<file path="config.mk">
export PLATFORM = ihp-sg13g2
export DESIGN_NAME = parity_counter_arbiter_flat
export DESIGN_NICKNAME = d
export VERILOG_FILES = /design/src/rtl/parity_counter_arbiter_pkg.sv /design/src/rtl/parity_counter_arbiter_if.sv /design/src/rtl/parity_step_counter.sv /design/src/rtl/parity_counter_arbiter.sv /design/src/flat_wrapper.sv
export SDC_FILE = /design/constraint.sdc
export NUM_CORES = 1
export LEC_CHECK = 0
export BUFFER_PORTS_ARGS = -buffer_cell sg13g2_buf_4
export CELL_PAD_IN_SITES_DETAIL_PLACEMENT = 1
export CELL_PAD_IN_SITES_GLOBAL_PLACEMENT = 1
export CORE_UTILIZATION = 37
export CTS_CLUSTER_DIAMETER = 80
export CTS_CLUSTER_SIZE = 7
export DETAILED_ROUTE_END_ITERATION = 10
export HOLD_SLACK_MARGIN = 0.1
export PLACE_DENSITY = 0.78
export RECOVER_POWER = 100
export SLEW_MARGIN = 15
export SYNTH_ARGS = -nofsm -noshare
export SYNTH_HDL_FRONTEND = slang
export SYNTH_SLANG_ARGS = --single-unit
</file>
<file path="constraint.sdc">
create_clock -name clk -period 0.8 [get_ports clk]
set_input_delay 0.04 -clock clk [delete_from_list [all_inputs] [get_ports clk]]
set_output_delay 0.04 -clock clk [all_outputs]
set_load 0.1 [all_outputs]
</file>
<file path="src/rtl/parity_counter_arbiter_pkg.sv">
// Shared types and constants for the parity counter arbiter slice.
package pcarb_pkg;

  localparam int DEF_WIDTH = 4;
  localparam int DEF_STEPW = 4;
  localparam int STEP      = 2;

  localparam logic REQ0 = 1'b0;
  localparam logic REQ1 = 1'b1;

  typedef enum logic [1:0] {
    IDLE  = 2'd0,
    ALIGN = 2'd1,
    RUN   = 2'd2,
    DONE  = 2'd3
  } state_e;

  // Round-robin pick between two requesters; only meaningful when req != 0.
  function automatic logic rr_pick(input logic [1:0] req, input logic last_grant);
    logic pick;
    case (req)
      2'b01:   pick = REQ0;
      2'b10:   pick = REQ1;
      default: pick = ~last_grant;
    endcase
    return pick;
  endfunction

endpackage

</file>
<file path="src/rtl/parity_counter_arbiter_if.sv">
// Request/grant/count bundle between the two requesters and the arbiter.
interface parity_counter_arbiter_if
  import pcarb_pkg::*;
#(
  parameter int WIDTH = DEF_WIDTH,
  parameter int STEPW = DEF_STEPW
) ();

  logic [1:0]       req;
  logic [1:0]       req_dir;
  logic [1:0]       req_even;
  logic [STEPW-1:0] req_steps0;
  logic [STEPW-1:0] req_steps1;

  logic [1:0]       grant;
  logic             busy;
  logic             done;
  logic             done_id;
  logic [WIDTH-1:0] count;

  modport master (
    output req, req_dir, req_even, req_steps0, req_steps1,
    input  grant, busy, done, done_id, count
  );

  modport slave (
    input  req, req_dir, req_even, req_steps0, req_steps1,
    output grant, busy, done, done_id, count
  );

endinterface

</file>
<file path="src/rtl/parity_step_counter.sv">
// Count register: +1 parity correction when aligning, +/-STEP when stepping.
// One-cycle update; align takes precedence over step.
module parity_step_counter
  import pcarb_pkg::*;
#(
  parameter int WIDTH = DEF_WIDTH
) (
  input  logic             clk,
  input  logic             reset,
  input  logic             align_en_i,
  input  logic             target_even_i,
  input  logic             step_en_i,
  input  logic             dir_i,
  output logic [WIDTH-1:0] count_o
);

  logic [WIDTH-1:0] count_q;
  logic [WIDTH-1:0] count_d;
  logic             parity_miss;

  // Even target wants bit0 clear, so a miss is bit0 equal to target_even.
  assign parity_miss = (count_q[0] == target_even_i);

  always_comb begin
    count_d = count_q;
    if (align_en_i) begin
      if (parity_miss) begin
        count_d = count_q + WIDTH'(1);
      end
    end else if (step_en_i) begin
      count_d = dir_i ? (count_q + WIDTH'(STEP)) : (count_q - WIDTH'(STEP));
    end
  end

  always_ff @(posedge clk) begin
    if (reset) begin
      count_q <= '0;
    end else begin
      count_q <= count_d;
    end
  end

  assign count_o = count_q;

endmodule

</file>
<file path="src/rtl/parity_counter_arbiter.sv">
// Round-robin owner of a shared even/odd step counter: align parity, step N times, pulse done.
// Run latency N+2 cycles from acceptance to done; requests are only sampled in IDLE.
module parity_counter_arbiter
  import pcarb_pkg::*;
#(
  parameter int WIDTH = DEF_WIDTH,
  parameter int STEPW = DEF_STEPW
) (
  input  logic                     clk,
  input  logic                     reset,
  parity_counter_arbiter_if.slave  bus
);

  state_e           state_q, state_d;
  logic             owner_q, owner_d;
  logic             last_grant_q, last_grant_d;
  logic             dir_q, dir_d;
  logic             even_q, even_d;
  logic [STEPW-1:0] steps_q, steps_d;

  logic             winner;
  logic             align_en;
  logic             step_en;
  logic [WIDTH-1:0] count;

  assign winner = rr_pick(bus.req, last_grant_q);

  always_comb begin
    state_d      = state_q;
    owner_d      = owner_q;
    last_grant_d = last_grant_q;
    dir_d        = dir_q;
    even_d       = even_q;
    steps_d      = steps_q;
    align_en     = 1'b0;
    step_en      = 1'b0;

    case (state_q)
      IDLE: begin
        if (bus.req != 2'b00) begin
          owner_d = winner;
          dir_d   = bus.req_dir[winner];
          even_d  = bus.req_even[winner];
          steps_d = winner ? bus.req_steps1 : bus.req_steps0;
          state_d = ALIGN;
        end
      end
      ALIGN: begin
        align_en = 1'b1;
        state_d  = (steps_q != '0) ? RUN : DONE;
      end
      RUN: begin
        step_en = 1'b1;
        steps_d = steps_q - STEPW'(1);
        if (steps_q == STEPW'(1)) begin
          state_d = DONE;
        end
      end
      DONE: begin
        last_grant_d = owner_q;
        state_d      = IDLE;
      end
      default: state_d = IDLE;
    endcase
  end

  // last_grant resets to REQ1 so requester 0 wins the first contention.
  always_ff @(posedge clk) begin
    if (reset) begin
      state_q      <= IDLE;
      owner_q      <= REQ0;
      last_grant_q <= REQ1;
      dir_q        <= 1'b0;
      even_q       <= 1'b0;
      steps_q      <= '0;
    end else begin
      state_q      <= state_d;
      owner_q      <= owner_d;
      last_grant_q <= last_grant_d;
      dir_q        <= dir_d;
      even_q       <= even_d;
      steps_q      <= steps_d;
    end
  end

  parity_step_counter #(
    .WIDTH (WIDTH)
  ) u_counter (
    .clk           (clk),
    .reset         (reset),
    .align_en_i    (align_en),
    .target_even_i (even_q),
    .step_en_i     (step_en),
    .dir_i         (dir_q),
    .count_o       (count)
  );

  assign bus.busy    = (state_q != IDLE);
  assign bus.grant   = (state_q == IDLE) ? 2'b00 : (owner_q ? 2'b10 : 2'b01);
  assign bus.done    = (state_q == DONE);
  assign bus.done_id = (state_q == DONE) & owner_q;
  assign bus.count   = count;

endmodule

</file>
<file path="src/flat_wrapper.sv">
// flat-port wrapper written by rule: the top's interface ports become plain ports
module parity_counter_arbiter_flat import pcarb_pkg::*;
#(
  parameter int WIDTH = DEF_WIDTH,
  parameter int STEPW = DEF_STEPW
)
  (clk, reset, bus_req, bus_req_dir, bus_req_even, bus_req_steps0, bus_req_steps1, bus_grant, bus_busy, bus_done, bus_done_id, bus_count);
  parity_counter_arbiter_if #(.WIDTH(WIDTH), .STEPW(STEPW)) bus_i ();
  input  logic clk;
  input  logic reset;
  input wire logic [$bits(bus_i.req)-1:0] bus_req;
  input wire logic [$bits(bus_i.req_dir)-1:0] bus_req_dir;
  input wire logic [$bits(bus_i.req_even)-1:0] bus_req_even;
  input wire logic [$bits(bus_i.req_steps0)-1:0] bus_req_steps0;
  input wire logic [$bits(bus_i.req_steps1)-1:0] bus_req_steps1;
  output wire logic [$bits(bus_i.grant)-1:0] bus_grant;
  output wire logic [$bits(bus_i.busy)-1:0] bus_busy;
  output wire logic [$bits(bus_i.done)-1:0] bus_done;
  output wire logic [$bits(bus_i.done_id)-1:0] bus_done_id;
  output wire logic [$bits(bus_i.count)-1:0] bus_count;
  assign bus_i.req = bus_req;
  assign bus_i.req_dir = bus_req_dir;
  assign bus_i.req_even = bus_req_even;
  assign bus_i.req_steps0 = bus_req_steps0;
  assign bus_i.req_steps1 = bus_req_steps1;
  assign bus_grant = bus_i.grant;
  assign bus_busy = bus_i.busy;
  assign bus_done = bus_i.done;
  assign bus_done_id = bus_i.done_id;
  assign bus_count = bus_i.count;
  parity_counter_arbiter #(.WIDTH(WIDTH), .STEPW(STEPW)) u_core (.clk(clk), .reset(reset), .bus(bus_i));
endmodule
</file>
==> metrics, run 1 <==
remaining global-route overflow=0; Critical Path AT=slightly above 900 ps; fin. max-slew vios=0; setup violators final=19; worst min path class=input port to register; largest net degree at the start of global routing=9; worst slew pin tran=222 ps; CTS tree=done; Final Routed Wirelength=about 5.2 mm; commonest non-fill, non-tap cell in the layout=buf_1; Syn Area/Cell=14.8 sq um; initial antenna violation count=0; Avg Vias per Cell=5.58; die footprint=10300 sq um; crit path time final=roughly 960 ps; TAP cells=0; post-synthesis sequential area ratio=0.417; Die Ht=102 microns; Final Hold Fails=0; cell count after synthesis=about 110; CP max-delay cell=dfrbpq_2; Max Cap Viol=0; Top cell by count, worst path=buf_8; CP Class=register to primary output; Post-Syn Area=1640 sq um; Routed WL per cell=26.7 microns; drt pass-1 iters=4; post-DP HPWL=3.39 mm; clk buf depth=2; internal power=between 1.5 and 2 mW; Lkg Pwr=~94 nW; GRT Total Usage=0.0678; CTS sink count=14; ANT nets after route=0; I/O Pins=25; post-synthesis mux area share=0.0596; Seq cells post-synth=14; clock share of power=0.102; Simple-Gate Fraction of Synth Area=0.295; buffers plus inverters on the worst setup path=4; Final Net Count=213; commonest cells after routing, fill and taps aside=buf_1 (31), buf_4 (18), buf_2 (17), tiehi (14), nor2_1 (12); initial core utilization=0.386; final hold slack=about 140 ps; Clock Root Buffer=buf_2; Max Clock Freq=1.04 GHz; Slew headroom=0.911; vias in the first global route=1100; Gate power share=0.442; clk_skew=between 6 and 7 ps; RSZ-0062 raised after global routing=yes; num rows=17; CTS H-tree depth=1; Fill cells=315; proportion of layout cells with a drive suffix above 1=0.398; xor/xnor share of the synthesized area=0.0442; area fraction in compound gates after synthesis=0.127; Clock Latency Late Sink=about 190 ps; Final Cycle Share=1.20; failing checks=setup timing; CTS buffer count=3; Critical Path RT=760 ps; worst-path fanout max=3; placed cell count=between 150 and 200; port bufs=24; power share of the sequential group=0.457; First DRT Iteration DRCs=between 50 and 60; Net Sw Frac=0.340; Psw=between 0.8 and 0.9 mW; max-fanout violation count=0; Worst Slack Setup Final=-159 ps; Die Span X=102 microns; vias=between 1000 and 1500; result of the run=complete, but fails checks; Slowest Stage Delay on Critical Path=~230 ps; main combinational cell family by area after synthesis=simple AND/OR/NAND/NOR gates; clk slew on worst S/H paths=approximately 90 ps; count of different cell masters after synthesis=26; Ys Warns=1; Peak VDD IR=approximately 5.5 mV; crit start category=register; area of the core=around 4300 sq um; GPL Wtd Cong=~0.5; Final Non-Filler Cells=196; first-pass GRT wire length=between 7 and 8 mm; CP Capture Type=primary output; crit path cell chain=buf_2 -> nor2_2 -> buf_8 -> inv_4 -> and2_2 -> buf_8; residual DRC count=0; Area Overhead vs Synth=61.6%; Top delay family on crit path=buffers and inverters; power per cell area=between 900 and 1000 nW/um^2; number of diodes=0
==> worst min-delay path, cell delays in order <==
cell,delay [ps]
buf_4,60
nand2b_1,90
nand2b_1,50
a221oi_1,70
==> Yosys cell counts <==
master / n / share of area
nand3_1: 1 / 0.0055
nor2b_1: 2 / 0.011
xnor2_1: 3 / 0.026
nor4_1: 1 / 0.0066
tiehi: 1 / 0.0044
or2_1: 3 / 0.017
buf_1: 1 / 0.0044
a21oi_1: 10 / 0.055
mux2_2: 4 / 0.049
nor4_2: 1 / 0.013
mux2_1: 1 / 0.011
or3_1: 2 / 0.015
nor2_1: 17 / 0.075
dfrbpq_1: 14 / 0.42
o21ai_1: 9 / 0.050
a221oi_1: 1 / 0.0088
buf_8: 1 / 0.014
nand2b_1: 6 / 0.033
and2_1: 3 / 0.017
a22oi_1: 2 / 0.013
inv_1: 5 / 0.017
nand2_1: 9 / 0.040
xor2_1: 2 / 0.018
nor3_1: 8 / 0.044
nand2b_2: 2 / 0.018
buf_4: 2 / 0.018
==> power by group through the flow <==
stage	sequential (mW)	clock (mW)	combinational, mW
6_report	1.14	0.254	1.10
5_1_grt	1.15	0.280	1.17
4_1_cts	1.13	0.254	0.963
3_5_place_dp	1.16	0	0.874
3_3_place_gp	1.16	0	0.840
2_1_floorplan	1.26	0	0.484
==> routing by layer <==
| metal | global-route usage | wire length, microns |
|---|---|---|
| Metal3 | 0.0795 | 1840 |
| Metal5 | 0 | 0 |
| Metal2 | 0.205 | 3100 |
| Metal4 | 0.00517 | 304 |
==> state kept, by name (all words and copies together), names as in the netlist <==
name	cells
u_core.state_q	2
u_core.owner_q	1
u_core.last_grant_q	1
u_core.even_q	1
u_core.steps_q	4
u_core.u_counter.count_o	4
u_core.dir_q	1
==> cells by family (layout without fill, tap and decap cells) <==
kind of cell / after synthesis / in the layout
compound gates: 22 / 22
simple gates: 55 / 55
mux: 5 / 5
flops: 14 / 14
other cells: 1 / 14
buf+inv: 9 / 81
xor+xnor: 5 / 5
==> worst paths after layout <==
path                               startpoint                          end  slack, ps  depth (start not counted)
hold reg to reg   u_core.u_counter.count_o[1]  u_core.u_counter.count_o[1]        360                          2
hold / removal              bus_req_steps1[1]            u_core.steps_q[1]        140                          4
setup / recovery            u_core.state_q[0]                 bus_grant[1]       -160                          6
setup reg to reg            u_core.state_q[1]  u_core.u_counter.count_o[1]       -160                          6
==> area by class of cell <==
| type | instances | area (sq um) | share of cell area |
|---|---|---|---|
| clock buffer | 4 | 34.5 | 0.0130 |
| inverter | 5 | 38.1 | 0.0143 |
| multi-input combinational | 87 | 953 | 0.359 |
| sequential | 14 | 695 | 0.262 |
| tie | 14 | 102 | 0.0383 |
| timing repair buffer | 72 | 835 | 0.314 |
==> metrics by stage <==
step	power (mW)	setup WS [ps]	area [sq um]	util	TNS, ps
detailed placement	2.04	-86.0	2330	0.548	-680
floorplan	1.75	-156	1800	-	-371
CTS	2.35	-128	2530	0.594	-1530
finish	2.50	-159	2660	0.624	-2050
global placement	2.00	-40.0	2330	0.548	-274
global route	2.60	-215	2660	0.624	-3050
==> what timing repair did <==
action                                 4_1_cts  5_1_grt
gates resized for setup                     16       16
endpoints found under the hold margin        7        0
setup buffers                               10        5
setup endpoints to repair                   18       19
pin swaps                                    3        6
hold buffers                                 1        0
Power figures use the tool's default switching activity.
==> run 2, diff against run 1 <==
--- a/config.mk
+++ b/config.mk
@@ -13,7 +13,7 @@
 export CTS_CLUSTER_SIZE = 7
 export DETAILED_ROUTE_END_ITERATION = 10
 export HOLD_SLACK_MARGIN = 0.1
-export PLACE_DENSITY = 0.78
+export PLACE_DENSITY_LB_ADDON = 0.1
 export RECOVER_POWER = 100
 export SLEW_MARGIN = 15
 export SYNTH_ARGS = -nofsm -noshare
==> metrics, run 2 (synthesis gave the netlist of run 1 again) <==
vias in the first global route=1030 (-6.4%); Metal3 routed WL=1.73 mm (-6.0%); post-DP HPWL=3.17 mm (-6.5%); grt Metal4 use=0 (-0.00517); power share of the sequential group=0.447 (-0.010); GPL Wtd Cong=0.473 (-7.3%); Avg Vias per Cell=5.40 (-3.2%); CP max-delay cell=dfrbpq_2; TAP cells=0 (unchanged); Routed Metal2 length=2.98 mm (-3.7%); Final Routed Wirelength=4.83 mm (-7.8%); initial core utilization=0.386 (unchanged); R2R Setup Slk=-180 ps (-20 ps); initial antenna violation count=0 (unchanged); Critical Path AT=1030 ps (+110 ps); Final Cycle Share=1.23 (+0.0289); Max Cap Viol=0 (unchanged); clk_skew=11.5 ps (+5.33 ps); Slew headroom=0.914 (+0.00241); setup violators final=16 (-3); CTS tree=done; crit start category=register; Layout Utilization=0.644 (+0.0200); GRT Total Usage=0.0593 (-0.00848); clock share of power=0.100 (-0.002); Psw=0.863 mW (+1.5%); First DRT Iteration DRCs=61 (+20%); Die Span X=102 microns (unchanged); first-pass GRT wire length=6.67 mm (-12%); worst slew pin tran=216 ps (-6.05 ps); result of the run=complete, but fails checks; die footprint=10300 sq um (unchanged); Worst Slack Setup Final=-182 ps (-23.2 ps); RSZ-0062 raised after global routing=yes; Worst Reg-to-Reg Cells=6 (unchanged); ANT nets after route=0 (unchanged); overall power=2.57 mW (+3.1%); drt pass-1 iters=4 (unchanged); largest net degree at the start of global routing=9 (unchanged); I/O Pins=25 (unchanged); Top delay family on crit path=flip-flops; residual DRC count=0 (unchanged); grt peak-use layer=Metal2; Net Sw Frac=0.335 (-0.00506); num rows=17 (unchanged); Lkg Pwr=96.6 nW (+2.8%); Clock Root Buffer=buf_2; Critical Path RT=850 ps (+90 ps); CP Capture Type=register; Area Overhead vs Synth=66.8%; CTS sink count=14 (unchanged); area of the core=4260 sq um (unchanged); Metal4 wire len=124 microns (-59%); worst min path class=input port to register; Die Ht=102 microns (unchanged); power per cell area=938 nW/um^2 (-0.15%); crit path time final=982 ps (+23.2 ps); failing checks=setup timing; final hold slack=122 ps (-19.9 ps); Gate power share=0.453 (+0.011); Max Clock Freq=1.02 GHz (-2.4%); Final Net Count=205 (-3.8%); remaining global-route overflow=0 (unchanged); Clock Latency Late Sink=190 ps (about the same); Metal3 GRT Util=0.0767 (-0.00275); clk slew on worst S/H paths=100 ps (about the same); Final Hold Fails=0 (unchanged); internal power=1.71 mW (+3.8%); fin. max-slew vios=0 (unchanged); worst-path fanout max=4 (+1); CTS buffer count=3 (unchanged); commonest cells after routing, fill and taps aside=buf_1 (24), buf_4 (17), buf_2 (14), tiehi (14), nor2_1 (10); commonest non-fill, non-tap cell in the layout=buf_1; port bufs=24 (unchanged); hold path depth=4 (unchanged); max-fanout violation count=0 (unchanged); number of diodes=0 (unchanged); Top cell by count, worst path=buf_1; Peak VDD IR=5.82 mV (+5.5%); Global Route Metal2 Usage=0.174 (-0.0310); clk buf depth=2 (unchanged); buffers plus inverters on the worst setup path=2 (-2); CTS H-tree depth=1 (unchanged); Routed WL per cell=25.7 microns (-3.8%); vias=1016 (-7.1%); Crit path depth=6 (unchanged); CP Class=register to register; proportion of layout cells with a drive suffix above 1=0.447 (+0.0488); Slowest Stage Delay on Critical Path=240 ps (about the same); crit path cell chain=buf_1 -> nand2b_2 -> buf_1 -> o21ai_1 -> xnor2_1 -> nor2_1
==> run 2: what timing repair did <==
item,CTS,global route
pin swaps,8,8
hold buffers,2,0
setup endpoints to repair,18,19
setup buffers,8,6
hold endpoints to repair,5,0
resized for setup,17,28
==> run 2: stage by stage <==
stage	instance area (sq um)	cells	setup TNS [ps]	setup WS (ps)
detailed placement	2270	169	-577	-69.5
floorplan	1800	124	-371	-156
CTS	2540	182	-1190	-104
global placement	2270	169	-383	-54.4
finish	2740	188	-1690	-182
global route	2740	188	-2700	-224
==> run 2: final cells by class <==
type                    instances  area, sq um
fillers                       298         1520
multi-input cells              87          991
repair buffers                 64          871
flip-flops and latches         14          697
tie cells                      14          102
inverters                       5         47.2
clock buffers                   4         34.5
==> run 2: per-layer routing <==
metal | vias to the layer above | part of all wire
Metal1 | 524 | -
Metal2 | 471 | 0.62
Metal3 | 21 | 0.36
Metal4 | 0 | 0.026
Metal5 | - | 0
==> run 2: tightest hold or removal path: stages <==
cell and delay (ps):
buf_4 60, mux2_1 110, nor2_2 50, nor4_2 30
==> run 2: worst paths after layout <==
check | startpoint | endpoint
min reg2reg | u_core.u_counter.count_o[3] | u_core.u_counter.count_o[3]
max reg2reg | u_core.state_q[0] | u_core.u_counter.count_o[1]
max | u_core.state_q[0] | u_core.u_counter.count_o[1]
min | bus_req_steps1[3] | u_core.steps_q[3]
==> run 2: power groups by stage <==
stage               sequential, mW  combinational, mW  clock (mW)
global placement              1.16              0.818           0
floorplan                     1.26              0.484           0
global route                  1.16               1.24       0.285
detailed placement            1.17              0.837           0
CTS                           1.14              0.987       0.263
finish                        1.15               1.17       0.257
